File: src/rtl/hazard_stall_ctrl.sv
// rtl/hazard_stall_ctrl.sv - load-use / branch-flush / memory-freeze pipeline sequencing controller
// Optional performance counters enabled by defining HAZARD_PERF_EN.
module hazard_stall_ctrl #(
  parameter int LU_BUBBLES  = 1,
  parameter int MEM_TIMEOUT = 255,
  parameter int PERF_W      = 32
) (
  input  logic              clk,
  input  logic              rst_n,
  input  logic [4:0]        if_id_rs,
  input  logic [4:0]        if_id_rt,
  input  logic [4:0]        id_ex_rt,
  input  logic              id_ex_mem_read,
  input  logic              ex_branch_taken,
  input  logic              mem_req,
  input  logic              mem_ready,
  output logic              pc_write,
  output logic              if_id_write,
  output logic              id_ex_bubble,
  output logic              if_id_flush,
  output logic              pipe_hold,
  output logic              mem_timeout_err,
  output logic [1:0]        ctrl_state,
  output logic [PERF_W-1:0] stall_cycles,
  output logic [PERF_W-1:0] flush_count
);

  localparam logic [1:0] ST_RUN      = 2'd0;
  localparam logic [1:0] ST_LU_STALL = 2'd1;
  localparam logic [1:0] ST_MEM_WAIT = 2'd2;

  logic [1:0] state, state_nxt;
  logic [2:0] bub_cnt, bub_cnt_nxt;
  logic [7:0] wait_cnt, wait_cnt_nxt;
  logic       err, err_nxt;
  logic       lu, mw;
  logic       pc_w, ifid_w, bub, flush, hold;

  assign lu = id_ex_mem_read && (id_ex_rt != 5'd0) &&
              ((id_ex_rt == if_id_rs) || (id_ex_rt == if_id_rt));
  assign mw = mem_req && !mem_ready;

  always_comb begin
    state_nxt    = state;
    bub_cnt_nxt  = bub_cnt;
    wait_cnt_nxt = wait_cnt;
    err_nxt      = err;
    pc_w         = 1'b1;
    ifid_w       = 1'b1;
    bub          = 1'b0;
    flush        = 1'b0;
    hold         = 1'b0;
    case (state)
      ST_MEM_WAIT: begin
        // Branch resolution is deliberately ignored here: the branch stays in EX until the freeze ends.
        pc_w   = 1'b0;
        ifid_w = 1'b0;
        hold   = 1'b1;
        if (mem_ready) begin
          state_nxt = ST_RUN;
        end else if (wait_cnt == 8'(MEM_TIMEOUT)) begin
          err_nxt   = 1'b1;
          state_nxt = ST_RUN;
        end else begin
          wait_cnt_nxt = wait_cnt + 8'd1;
        end
      end
      default: begin
        state_nxt = (state == ST_LU_STALL) ? ST_LU_STALL : ST_RUN;
        if (mw) begin
          pc_w         = 1'b0;
          ifid_w       = 1'b0;
          hold         = 1'b1;
          state_nxt    = ST_MEM_WAIT;
          wait_cnt_nxt = 8'd1;
          bub_cnt_nxt  = 3'd0;
        end else if (ex_branch_taken) begin
          flush       = 1'b1;
          bub         = 1'b1;
          ifid_w      = 1'b0;
          state_nxt   = ST_RUN;
          bub_cnt_nxt = 3'd0;
        end else if ((state == ST_LU_STALL) || lu) begin
          pc_w   = 1'b0;
          ifid_w = 1'b0;
          bub    = 1'b1;
          if (state == ST_LU_STALL) begin
            bub_cnt_nxt = bub_cnt - 3'd1;
            if (bub_cnt == 3'd1) state_nxt = ST_RUN;
          end else if (LU_BUBBLES > 1) begin
            state_nxt   = ST_LU_STALL;
            bub_cnt_nxt = 3'(LU_BUBBLES - 1);
          end
        end
      end
    endcase
  end

  always_ff @(posedge clk or negedge rst_n) begin
    if (!rst_n) begin
      state    <= ST_RUN;
      bub_cnt  <= 3'd0;
      wait_cnt <= 8'd0;
      err      <= 1'b0;
    end else begin
      state    <= state_nxt;
      bub_cnt  <= bub_cnt_nxt;
      wait_cnt <= wait_cnt_nxt;
      err      <= err_nxt;
    end
  end

  // Reset forces a safe "insert NOP, advance nothing" output pattern regardless of inputs.
  assign pc_write        = rst_n & pc_w;
  assign if_id_write     = rst_n & ifid_w;
  assign id_ex_bubble    = ~rst_n | bub;
  assign if_id_flush     = rst_n & flush;
  assign pipe_hold       = rst_n & hold;
  assign mem_timeout_err = err;
  assign ctrl_state      = state;

`ifdef HAZARD_PERF_EN
  logic [PERF_W-1:0] stall_q, flush_q;

  always_ff @(posedge clk or negedge rst_n) begin
    if (!rst_n) begin
      stall_q <= '0;
      flush_q <= '0;
    end else begin
      if (!pc_w && (stall_q != {PERF_W{1'b1}})) stall_q <= stall_q + PERF_W'(1);
      if (flush && (flush_q != {PERF_W{1'b1}})) flush_q <= flush_q + PERF_W'(1);
    end
  end

  assign stall_cycles = stall_q;
  assign flush_count  = flush_q;
`else
  assign stall_cycles = '0;
  assign flush_count  = '0;
`endif

endmodule

File: config.mk
export PLATFORM = asap7
export DESIGN_NAME = hazard_stall_ctrl
export DESIGN_NICKNAME = d
export VERILOG_FILES = /design/src/rtl/hazard_stall_ctrl.sv
export SDC_FILE = /design/constraint.sdc
export NUM_CORES = 1
export LEC_CHECK = 0
export BUFFER_PORTS_ARGS = -buffer_cell BUFx2_ASAP7_75t_R
export CAP_MARGIN = 20
export CORE_MARGIN = 1
export CORE_UTILIZATION = 41
export CORNER = TC
export DETAILED_ROUTE_END_ITERATION = 6
export GPL_ROUTABILITY_DRIVEN = 0
export PLACE_DENSITY = 0.79
export SYNTH_ARGS = -nofsm -noshare
export SYNTH_HDL_FRONTEND = slang
export SYNTH_SLANG_ARGS = --single-unit
File: constraint.sdc
# times in ps, capacitances in fF
create_clock -name clk -period 250 [get_ports clk]
set_input_delay 37.5 -clock clk [delete_from_list [all_inputs] [get_ports clk]]
set_output_delay 37.5 -clock clk [all_outputs]
set_load 1 [all_outputs]
==> results of run 1 <==
repair_timing:
| action | in CTS | in global routing |
|---|---|---|
| pin swaps | 4 | 4 |
| endpoints found under the setup margin | 5 | 7 |
| gates resized for setup | 8 | 2 |
| setup buffers | 4 | 2 |
sequential cells by signal (all words and copies together) (netlist names):
signal / flops
wait_cnt: 8
bub_cnt: 3
ctrl_state: 2
mem_timeout_err: 1
final cells by class:
class / count / area share
clock buffer: 4 / 0.01645
inverter: 16 / 0.03291
multi-input combinational: 78 / 0.3736
sequential: 14 / 0.2218
tap: 50 / 0.06094
tie: 78 / 0.1426
timing repair buffer: 44 / 0.1517
power by group through the flow:
stage                     Sequential (W)  Combinational [W]  Clock [W]
after floorplan                0.0000640          0.0000661          0
after global placement         0.0000604          0.0000790          0
after detailed placement       0.0000607          0.0000796          0
after CTS                      0.0000592          0.0000843  0.0000486
after global routing           0.0000595          0.0000912  0.0000500
final                          0.0000591          0.0000858  0.0000480
synthesized netlist by cell type, drive strengths merged, types with 4 or more instances:
cell,instances
AND3,7
BUF,66
INV,16
XOR2,10
OA211,4
OR3,8
NAND2,5
AO21,4
DFFASRHQN,14
NOR2,8
AND2,5
per-stage QoR:
step / utilization / setup WS (ps) / cell area [um^2] / instances
2_1_floorplan: - / 5.040 / 23.12 / 252
3_3_place_gp: 0.4856 / 6.027 / 22.66 / 274
3_5_place_dp: 0.4856 / 4.240 / 22.66 / 274
4_1_cts: 0.5084 / -14.05 / 23.72 / 282
5_1_grt: 0.5128 / -20.62 / 23.93 / 284
6_report: 0.5128 / -14.44 / 23.93 / 284
per-layer routing:
layer  share of wire  routed length [um]
M2              0.27                 107
M4              0.17                  69
M5             0.091                  36
M7                 0                   0
M3              0.46                 183
M6                 0                   0
worst paths after layout:
| kind | start | to | slack (ps) | cells after the start |
|---|---|---|---|---|
| setup / recovery | ctrl_state[1] | pc_write | -14 | 5 |
| hold / removal | rst_n | bub_cnt[0] | 13 | 2 |
| setup reg to reg | ctrl_state[1] | wait_cnt[5] | 4 | 5 |
| hold reg to reg | mem_timeout_err | mem_timeout_err | 56 | 1 |
| max in group asynchronous | rst_n | wait_cnt[5] | 217 | 2 |
| min in group clk | mem_ready | wait_cnt[7] | 23 | 3 |
cells by family (layout without fill, tap and decap cells):
family / count (synthesis) / count (layout) / share of synthesized area
compound gates: 24 / 24 / 0.1495
xor+xnor: 12 / 12 / 0.09720
fa+ha+maj: 1 / 1 / 0.006627
buf+inv: 82 / 64 / 0.2828
flops: 14 / 14 / 0.2680
other cells: 2 / 78 / 0.004418
simple gates: 41 / 41 / 0.1915
==> results.md, run 1 <==
- The clock tree from TritonCTS is built.
- The die is 8.949 um tall.
- Counting flops with an async set or reset pin after synthesis yields a share of 1.000.
- After floorplanning, the core was sized to cover 46.66 um^2.
- Walking the worst path, the cells encountered are INVx2, AOI22x1, OA211x2, AND2x2, BUFx3.
- The total power per unit cell area is 8062 nW/um^2.
- The stage delay of the slowest cell on the critical path is 70 ps.
- The wire length of the first global-routing pass is 642 um.
- Summed over all instances, the cell type with the most area after synthesis is DFFASRHQNx1_ASAP7_75t_R.
- The via count of the first global-routing pass is 1530.
- The required arrival time at the worst endpoint is 213 ps.
- For this design the top-level I/O count stands at 93.
- Setup slack on the critical path of the routed design comes to -14.44 ps.
- The power spent charging and discharging nets is 0.00006774 W.
- Across the VDD grid, the largest voltage drop is 0.001728 V.
- The sequential cell area is 5.307 um^2.
- The share of total power in sequential cells is 0.306.
- The final reports fail on negative setup slack.
- The cell family contributing the most delay on the critical path is flip-flops.
- The leftover overflow at the end of global routing is 0.
- The count of nets left with antenna violations once routing finished came out at 0.
- The post-synthesis cell count is 176.
- After global routing, the most crowded layer is M3.
- The cell with the largest stage delay on the worst path is DFFASRHQNx1_ASAP7_75t_R.
- The maximum clock path buffer count is 2.
- The number of pins exceeding their max-slew limit in the final report is 0.
- The share of total power dissipated in the clock network is 0.249.
- In this run, the number of DRC markers left after iteration 0 of detailed routing was 38.
- The number of hold-slack violations in the final timing report is 0.
- STA classifies the critical path endpoint as an output pin.
- The class of the worst hold path is in -> async.
- The effective utilization at floorplan is 0.4244.
- For this run, the register share of the synthesized area comes to 0.2680.
- Of the post-synthesis cell area, the dominant cell type holds 0.2680.
- The number of clock sinks is 14.
- After clock tree synthesis, the clock-pin slew on the worst setup and hold paths is 27 ps.
- The share of the clock period used by the worst path after layout is 1.058.
- Synthesis inferred 14 register bits.
- The number of clock buffers inserted by TritonCTS is 3.
- In this run the static leakage power is 16.58 nW.
- The average wire per cell in the routed design is 1.398 um.
- After synthesis, the cell types taking the most area are DFFASRHQNx1_ASAP7_75t_R, BUFx2_ASAP7_75t_R, XOR2x2_ASAP7_75t_R, NOR2x1_ASAP7_75t_R, OR3x1_ASAP7_75t_R.
- Hold repair after CTS inserted 0 buffers.
- The number of max-cap violations is 0.
- The routed design has 397 um of wire.
- Setup repair after global routing could not meet its margin everywhere.
- The area of the die is 80.08 um^2.
- Leaving out fill and tap cells, the most frequent cell in the layout is TIELOx1_ASAP7_75t_R.
- The synthesized area is 19.80 um^2.
- The internal power of the cells totals 0.0001251 W.
- The leading register cell type out of synthesis is DFFASRHQNx1_ASAP7_75t_R.
- The combinational cell fraction of total power is 0.445.
- The top cell types in the final layout, fill and taps aside, are TIELOx1_ASAP7_75t_R, BUFx2_ASAP7_75t_R, BUFx3_ASAP7_75t_R.
- The setup path with the least slack is of type reg -> out.
- The layout overhead on the synthesized area is 20.84%.
- Clock tree synthesis selected as its root buffer the cell BUFx2_ASAP7_75t_R.
- The number of levels in the clock H-tree is 1.
- The global-route total usage across every layer is 0.06255.
- Hold timing on the final database bottoms out at a slack of 13.24 ps.
- The ratio of routed vias to standard cells is 5.123.
- The flow ran to the end, but the final reports show violations.
- The endpoint arrival time on the critical path is 227 ps.
- Each instance of the synthesized netlist takes up on average 0.1125 um^2.
- The routed via count is 1455.
- The clock network latency to the later pin of the worst-skew pair is 43 ps.
- After layout, the minimum clock period comes to 264.4 ps.
- Together, buffers and inverters on the worst path number 2.
- Of the total power, the share spent switching nets is 0.3512.
- The count of fill cells added during filler insertion is 276.
- Between clock sinks in the finished design, the worst skew comes to 3.322 ps.
- Counting distinct cell types in the post-synthesis netlist gives 32.
- The first TritonRoute pass finished after 3 iterations.
- The routing usage on M2 is 0.1114.
- At the pin with the least slew margin, the transition time is 44.87 ps.
- The number of port buffers is 28.
- Static timing analysis puts the maximum clock frequency at 3782 MHz.
- Headroom to the max-slew limit came out at 0.8598.
- Along the worst path, the maximum fanout reaches 3.
- For this run, global-route usage on M4 was measured as 0.04774.
- After the last flow step, the layout net total stands at 256.
- 0 antenna diodes ended up in the layout.
- For this run, global-route usage on M3 was measured as 0.1190.
- The maximum number of pins on one net before global-route repair is 15.
- The post-DP HPWL is 344.5 um.
- The total power after layout is 0.0001929 W.
- After floorplanning, the core was divided into 25 placement rows.
- The multi-input gate area in the final layout is 8.938 um^2.
- The number of warning messages in the yosys log is 1.
- The share of post-route cells with drive strength above 1 is 0.3590.
- After detailed routing, the number of remaining DRC violations is 0.
- The setup TNS is -37.33 ps.
- The final number of setup-violating endpoints is 4.
- The kind of start point of the critical path is a flip-flop.
- Measured along the x axis, the die boundary spans 8.949 um.
Power figures use the tool's default switching activity.
==> inputs of run 2 (changes only) <==
--- a/config.mk
+++ b/config.mk
@@ -7,7 +7,8 @@
 export LEC_CHECK = 0
 export BUFFER_PORTS_ARGS = -buffer_cell BUFx2_ASAP7_75t_R
 export CAP_MARGIN = 20
-export CORE_MARGIN = 1
+export CORE_ASPECT_RATIO = 1.75
+export CORE_MARGIN = 3
 export CORE_UTILIZATION = 41
 export CORNER = TC
 export DETAILED_ROUTE_END_ITERATION = 6
==> run 2 against run 1 <==
Effect of this change:
- the flow still finishes with violations (negative setup slack)
- critical path depth stayed put
- clock skew is 0.33 ps higher
- die area grew 110%
- flip-flop and latch count did not move
- fmax is 2.0% lower
- utilization up 4.1 points
- worst setup slack worse by 5.4 ps
- combinational power up 4.3%
==> results.md, run 2 (same netlist as run 1, synthesis figures left out) <==
- The vertical extent of the die is 15.19 um (+70%).
- The routed via count is 1514 (+4.1%).
- The amount of wire on M3 after detailed routing is 261 um (+43%).
- The wire length of the first global-routing pass is 880 um (+37%).
- The number of clock sinks is 14 (unchanged).
- The most frequent standard cell in the layout excluding fill and tap cells is TIELOx1_ASAP7_75t_R.
- The antenna diode count came to 0 (unchanged).
- The clock network latency to the later pin of the worst-skew pair is 43 ps (about the same).
- Ranked by flip-flop count, first place goes to wait_cnt.
- The via count of the first global-routing pass came to 1551 (+1.4%).
- The total placed cells including tap cells is 288 (+5.1%).
- The required arrival time at the worst endpoint was 213 ps (about the same).
- The relative slew slack is 0.8169 (-0.04292).
- The flow ran to the end, but the final reports show violations.
- The number of levels in the clock H-tree is 1 (unchanged).
- The post-route standard cell area excluding fillers is 25.56 um^2 (+6.8%).
- The library cells used most frequently in the layout, excluding fill and tap cells, are TIELOx1_ASAP7_75t_R, BUFx2_ASAP7_75t_R, BUFx3_ASAP7_75t_R.
- The combinational cell fraction of total power was 0.454 (+0.009).
- The total power per unit cell area is 7713 nW/um^2 (-4.3%).
- The routed wire length on M4 is 181 um (+160%).
- The worst slack at placement is 2.398 ps (-1.841 ps).
- The remaining design rule violation count is 0 (unchanged).
- The maximum clock path buffer count is 2 (unchanged).
- The root buffer cell chosen for the clock tree is BUFx2_ASAP7_75t_R.
- The initial DRC count was 13 (-66%).
- The static leakage is 19.40 nW (+17%).
- The global-route total usage across every layer was 0.04285 (-0.01970).
- The area of the die is 171.0 um^2 (+110%).
- The final number of setup-violating endpoints was 4 (unchanged).
- The effective utilization at floorplan came to 0.4287 (+0.004291).
- The switching part of the total is 0.3608 (+0.009563).
- The endpoint arrival time on the critical path is 232 ps (+5 ps).
- The number of clock buffers inserted by TritonCTS is 3 (unchanged).
- The final reports fail on negative setup slack.
- The M2 routed wirelength after detailed routing is 131 um (+22%).
- The site row count is 33 (+32%).
- The slew at the pin with the worst max-slew slack came to 58.60 ps (+13.74 ps).
- The register clock-pin slew on the reported worst setup and hold paths is 28 ps (about the same).
- The minimum period implied by the final worst setup slack came to 269.9 ps (+5.430 ps).
- The ratio of routed vias to standard cells was 4.916 (-4.1%).
- TritonCTS built the clock tree.
- The multi-input gate area in the final layout came to 9.040 um^2 (+1.1%).
- Setup repair after global routing could not meet its margin everywhere.
- In this run the worst setup path begins at ctrl_state[1].
- The share of total power in sequential cells came to 0.300 (-0.006).
- The fraction of power consumed by the clock network came to 0.246 (-0.003).
- The sequential cell area is 5.307 um^2 (unchanged).
- The instance area at placement is 22.95 um^2 (+1.3%).
- The worst path setup slack after routing is -19.87 ps (-5.430 ps).
- The non-filler instance count after layout came to 308 (+8.5%).
- The net count reported at finish is 264 (+3.1%).
- The number of pins exceeding their max-slew limit in the final report is 0 (unchanged).
- The kind of start point of the critical path is a flip-flop.
- The count of fill cells added during filler insertion is 241 (-13%).
- The total I/O pin count was 93 (unchanged).
- In this run the critical register-to-register path is launched from ctrl_state[0].
- The number of max-cap violations is 0 (unchanged).
- The post-DP HPWL is 544.8 um (+58%).
- The leftover overflow at the end of global routing came to 0 (unchanged).
- The area of the core is 46.19 um^2 (-1.0%).
- The largest vdd supply drop is 0.004658 V (+170%).
- The flip-flop count of the largest register after layout came to 8 (unchanged).
- The average wire per cell in the routed design is 2.000 um (+43%).
- The final clock skew is 3.651 ps (+0.3290 ps).
- The wire length reported by the detailed router came to 616 um (+55%).
- The number of nets with antenna violations after detailed routing is 0 (unchanged).
- The number of port buffers is 28 (unchanged).
- The setup TNS is -53.00 ps (-15.66 ps).
- The maximum number of pins on one net before global-route repair came to 12 (-3).
- The achievable clock frequency is 3706 MHz (-2.0%).
- The die width is 11.25 um (+26%).
- The share of post-route cells with drive strength above 1 is 0.3843 (+0.02532).
- The share of the clock period used by the worst path after layout is 1.079 (+0.02172).
- The count of TritonRoute iterations in the first routing pass is 2 (-1).
- The internal power contribution is 0.0001260 W (+0.69%).
- The tightest min-delay check is of the in -> async type.
- The power spent charging and discharging nets came to 0.00007112 W (+5.0%).
- The largest fanout on the critical path is 3 (unchanged).
- By startpoint and endpoint, the worst setup path is classified as reg -> out.
- The number of hold-slack violations in the final timing report is 0 (unchanged).
- The area growth from synthesis to layout is 29.08%.
- STA classifies the critical path endpoint as an output pin.
## run 2: changes by cell type in the layout (fill, tap and decap cells not counted), sizes merged
| cell | before | now |
|---|---|---|
| BUF | 48 | 56 |
## run 2: final cells by class
cell class	count	area share
clock buffers	4	0.01540
inverters	16	0.02966
multi-input cells	78	0.3537
flip-flops and latches	14	0.2076
well taps	66	0.07530
tie cells	78	0.1335
repair buffers	52	0.1848
## run 2: final timing paths
path,endpoint,slack (ps),depth (start not counted)
worst max register to register,bub_cnt[2],1,11
worst min register to register,mem_timeout_err,56,1
worst min-delay path,ctrl_state[1],2,2
max in group asynchronous,wait_cnt[5],194,3
min in group clk,wait_cnt[7],20,3
worst max-delay path,pc_write,-20,5
## run 2: critical path, cell delays in order, from the launching register on
cell                     delay, ps
DFFASRHQNx1_ASAP7_75t_R         74
INVx2_ASAP7_75t_R               18
AOI22x1_ASAP7_75t_R             17
OA211x2_ASAP7_75t_R             41
AND2x2_ASAP7_75t_R              20
BUFx3_ASAP7_75t_R               18
## run 2: power groups by stage
stage                     combinational [W]   clock, W  sequential, W
final                             0.0000895  0.0000484      0.0000592
after global routing              0.0000956  0.0000513      0.0000599
after global placement            0.0000784          0      0.0000608
after floorplan                   0.0000661          0      0.0000640
after CTS                         0.0000848  0.0000490      0.0000593
after detailed placement          0.0000794          0      0.0000608
## run 2: routing by layer
metal	track usage	part of all wire
M2	0.04999	0.21
M7	0	0
M4	0.06897	0.29
M6	0	0
M3	0.07942	0.42
M5	0.01723	0.068
## run 2: per-stage QoR
stage | util | hold WS, ps | power, W
3_5_place_dp | 0.4968 | 38.72 | 0.0001402
6_report | 0.5533 | 2.011 | 0.0001971
4_1_cts | 0.5360 | 2.498 | 0.0001931
3_3_place_gp | 0.4968 | 38.94 | 0.0001392
5_1_grt | 0.5533 | 2.086 | 0.0002068
2_1_floorplan | - | 16.34 | 0.0001302
## run 2: repair_timing
action                                 CTS  global route
resized for setup                        6            12
pin swaps                                5             5
setup buffers                           12             4
endpoints found under the hold margin    5             0
setup endpoints to repair                5             9
hold buffers                             1             0
==> inputs of run 3 (changes only) <==
--- a/config.mk
+++ b/config.mk
@@ -7,12 +7,13 @@
 export LEC_CHECK = 0
 export BUFFER_PORTS_ARGS = -buffer_cell BUFx2_ASAP7_75t_R
 export CAP_MARGIN = 20
-export CORE_ASPECT_RATIO = 1.75
+export CORE_ASPECT_RATIO = 1.2
 export CORE_MARGIN = 3
 export CORE_UTILIZATION = 41
 export CORNER = TC
 export DETAILED_ROUTE_END_ITERATION = 6
 export GPL_ROUTABILITY_DRIVEN = 0
+export GPL_TIMING_DRIVEN = 0
 export PLACE_DENSITY = 0.79
 export SYNTH_ARGS = -nofsm -noshare
 export SYNTH_HDL_FRONTEND = slang
==> run 3 against run 2 <==
Effect of this change:
- the run still ends with negative setup slack unresolved
- flip-flop and latch count stayed put
- combinational power is 17% higher
- critical path depth is 1 higher
- die area is 1.7% lower
- sequential share of layout area is 2.4 points lower
- cell area is 13% higher
- highest routed layer unchanged
==> results.md, run 3 (same netlist as run 1, synthesis figures left out) <==
- The checks that failed: negative setup slack.
- The amount of wire on M3 after detailed routing is 263 um (+0.77%).
- The effective utilization at floorplan came to 0.4299 (+0.001219).
- The most numerous cell type found on the critical path is BUFx3_ASAP7_75t_R.
- The routed wire length on M4 is 161 um (-11%).
- The average wire per cell in the routed design is 1.717 um (-14%).
- The number of hold-slack violations in the final timing report is 0 (unchanged).
- The minimum period implied by the final worst setup slack came to 272.1 ps (+2.246 ps).
- The post-DP HPWL is 539.7 um (-0.94%).
- The family with the most delay on the worst path is flip-flops.
- The slew at the pin with the worst max-slew slack is 62.91 ps (+4.306 ps).
- The final number of setup-violating endpoints is 5 (+1).
- The routed via count is 1655 (+9.3%).
- The M2 routed wirelength after detailed routing is 126 um (-3.8%).
- The endpoint type of the worst setup path is an output pin.
- The relative slew slack was 0.8034 (-0.01346).
- The remaining design rule violation count is 0 (unchanged).
- The count of buffer and inverter cells on the critical path was 3 (+1).
- The count of TritonRoute iterations in the first routing pass came to 4 (+2).
- The area of the die is 168.0 um^2 (-1.7%).
- The setup slack of the worst register-to-register path is 5 ps (+4 ps).
- The register clock-pin slew on the reported worst setup and hold paths is 27 ps (about the same).
- TritonCTS built the clock tree.
- The top cell types in the final layout, fill and taps aside, are BUFx2_ASAP7_75t_R, TIELOx1_ASAP7_75t_R, BUFx3_ASAP7_75t_R.
- The internal power contribution is 0.0001382 W (+9.7%).
- The clock network latency to the later pin of the worst-skew pair is 43 ps (about the same).
- The total power after layout is 0.0002122 W (+7.7%).
- The flip-flop count of the largest register after layout was 8 (unchanged).
- The largest individual stage delay along the critical path comes from the cell DFFASRHQNx1_ASAP7_75t_R.
- The vertical extent of the die came to 13.61 um (-10%).
- The leftover overflow at the end of global routing is 0 (unchanged).
- The worst setup path is launched from a flip-flop.
- The switching part of the total is 0.3487 (-0.01209).
- The final clock skew came to 3.141 ps (-0.5099 ps).
- The most frequent standard cell in the layout excluding fill and tap cells is BUFx2_ASAP7_75t_R.
- The worst setup path is of the reg -> out kind.
- The wire length reported by the detailed router was 606 um (-1.6%).
- The wire length of the first global-routing pass came to 867 um (-1.5%).
- The worst slack at placement came to -8.253 ps (-10.65 ps).
- The flow ran to the end, but the final reports show violations.
- The largest vdd supply drop is 0.001880 V (-60%).
- The total I/O pin count is 93 (unchanged).
- The global-route total usage across every layer came to 0.04239 (-0.0004569).
- The share of total power in sequential cells is 0.281 (-0.019).
- The power spent charging and discharging nets is 0.00007400 W (+4.1%).
- The worst path setup slack after routing was -22.11 ps (-2.246 ps).
- The die width is 12.34 um (+9.7%).
- More flip-flops sit in one register than any other, and that register is wait_cnt.
- Setup repair after global routing could not meet its margin everywhere.
- The required arrival time at the worst endpoint was 213 ps (about the same).
- The share of the clock period used by the worst path after layout is 1.088 (+0.008984).
- The ratio of routed vias to standard cells came to 4.688 (-4.6%).
- The number of port buffers is 28 (unchanged).
- The via count of the first global-routing pass is 1548 (-0.19%).
- The layout overhead on the synthesized area is 45.87%.
- The share of post-route cells with drive strength above 1 is 0.4983 (+0.1140).
- The antenna diode count is 0 (unchanged).
- The maximum clock path buffer count was 2 (unchanged).
- The number of clock sinks is 14 (unchanged).
- The number of max-cap violations is 0 (unchanged).
- Walking the worst path, the cells encountered are BUFx3, INVx4, AOI22x1, OA211x2, AND2x2, BUFx3.
- The combinational cell fraction of total power is 0.494 (+0.040).
- The number of nets with antenna violations after detailed routing is 0 (unchanged).
- The final cell utilization of the core came to 0.6271 (+0.07375).
- The area of the core was 46.06 um^2 (-0.28%).
- The class of the worst hold path is in -> async.
- The site row count is 27 (-18%).
- The library cell used as clock root buffer is BUFx2_ASAP7_75t_R.
- The number of levels in the clock H-tree is 1 (unchanged).
- The largest fanout on the critical path is 5 (+2).
- The stage delay of the slowest cell on the critical path is 60 ps (-14 ps).
- The number of clock buffers inserted by TritonCTS is 3 (unchanged).
- The static leakage is 25.37 nW (+31%).
- The number of pins exceeding their max-slew limit in the final report is 0 (unchanged).
- The endpoint arrival time on the critical path is 235 ps (+2 ps).
- The maximum number of pins on one net before global-route repair is 12 (unchanged).
- The net count reported at finish was 321 (+22%).
- The total power per unit cell area is 7348 nW/um^2 (-4.7%).
- The initial DRC count was 23 (+10).
- The achievable clock frequency is 3675 MHz (-0.83%).
- The fraction of power consumed by the clock network is 0.225 (-0.021).
## run 3: cell types whose count changed in the layout (fill, tap and decap cells not counted), sizes merged
| cell | previous run | this run |
|---|---|---|
| BUF | 56 | 113 |
## run 3: stage by stage
| stage | instances | hold WS (ps) | cell area [um^2] | TNS (ps) |
|---|---|---|---|---|
| floorplan | 252 | 16.34 | 23.12 | 0 |
| global placement | 334 | 50.33 | 26.74 | -13.00 |
| detailed placement | 334 | 50.52 | 26.74 | -19.75 |
| CTS | 349 | 2.924 | 28.39 | -88.05 |
| global route | 353 | 2.524 | 28.88 | -120.3 |
| finish | 353 | 3.293 | 28.88 | -80.18 |
## run 3: worst reg2reg max path: stages, from the launching register on
cell	delay, ps
DFFASRHQNx1_ASAP7_75t_R	85
INVx4_ASAP7_75t_R	16
BUFx6f_ASAP7_75t_R	20
OR3x1_ASAP7_75t_R	28
BUFx3_ASAP7_75t_R	24
OA22x2_ASAP7_75t_R	33
AO221x2_ASAP7_75t_R	37
## run 3: area by class of cell
class                   instances  area, um^2
fillers                       270       17.18
multi-input cells              78       8.981
flip-flops and latches         14       5.307
plain buffers                  66       4.841
repair buffers                 43       3.587
tie cells                      78       3.412
well taps                      54       1.575
inverters                      16      0.7873
clock buffers                   4      0.3937
## run 3: routing by layer
layer / track usage / up-vias / part of all wire
M5: 0.01510 / 0 / 0.089
M4: 0.06292 / 46 / 0.27
M3: 0.08345 / 149 / 0.43
M2: 0.05027 / 772 / 0.21
M1: - / 688 / -
M6: 0 / 0 / 0
M7: 0 / - / 0
## run 3: final timing paths
path / start / end / cells after the start
max: ctrl_state[1] / pc_write / 6
min: rst_n / bub_cnt[2] / 2
max reg2reg: ctrl_state[0] / wait_cnt[6] / 6
min reg2reg: mem_timeout_err / mem_timeout_err / 1
max in group asynchronous: rst_n / wait_cnt[7] / 3
min in group clk: mem_ready / wait_cnt[7] / 3
## run 3: power groups by stage
| stage | clock, W | combinational, W | sequential (W) |
|---|---|---|---|
| finish | 0.0000477 | 0.000105 | 0.0000596 |
| global route | 0.0000501 | 0.000112 | 0.0000600 |
| CTS | 0.0000481 | 0.000101 | 0.0000594 |
| detailed placement | 0 | 0.0000816 | 0.0000657 |
| global placement | 0 | 0.0000806 | 0.0000653 |
| floorplan | 0 | 0.0000661 | 0.0000640 |
## run 3: repair_timing
| action | in CTS | in global routing |
|---|---|---|
| endpoints found under the hold margin | 10 | 0 |
| pin swaps | 1 | 6 |
| hold buffers | 2 | 0 |
| setup buffers | 9 | 4 |
| resized for setup | 10 | 2 |
| setup endpoints to repair | 9 | 10 |
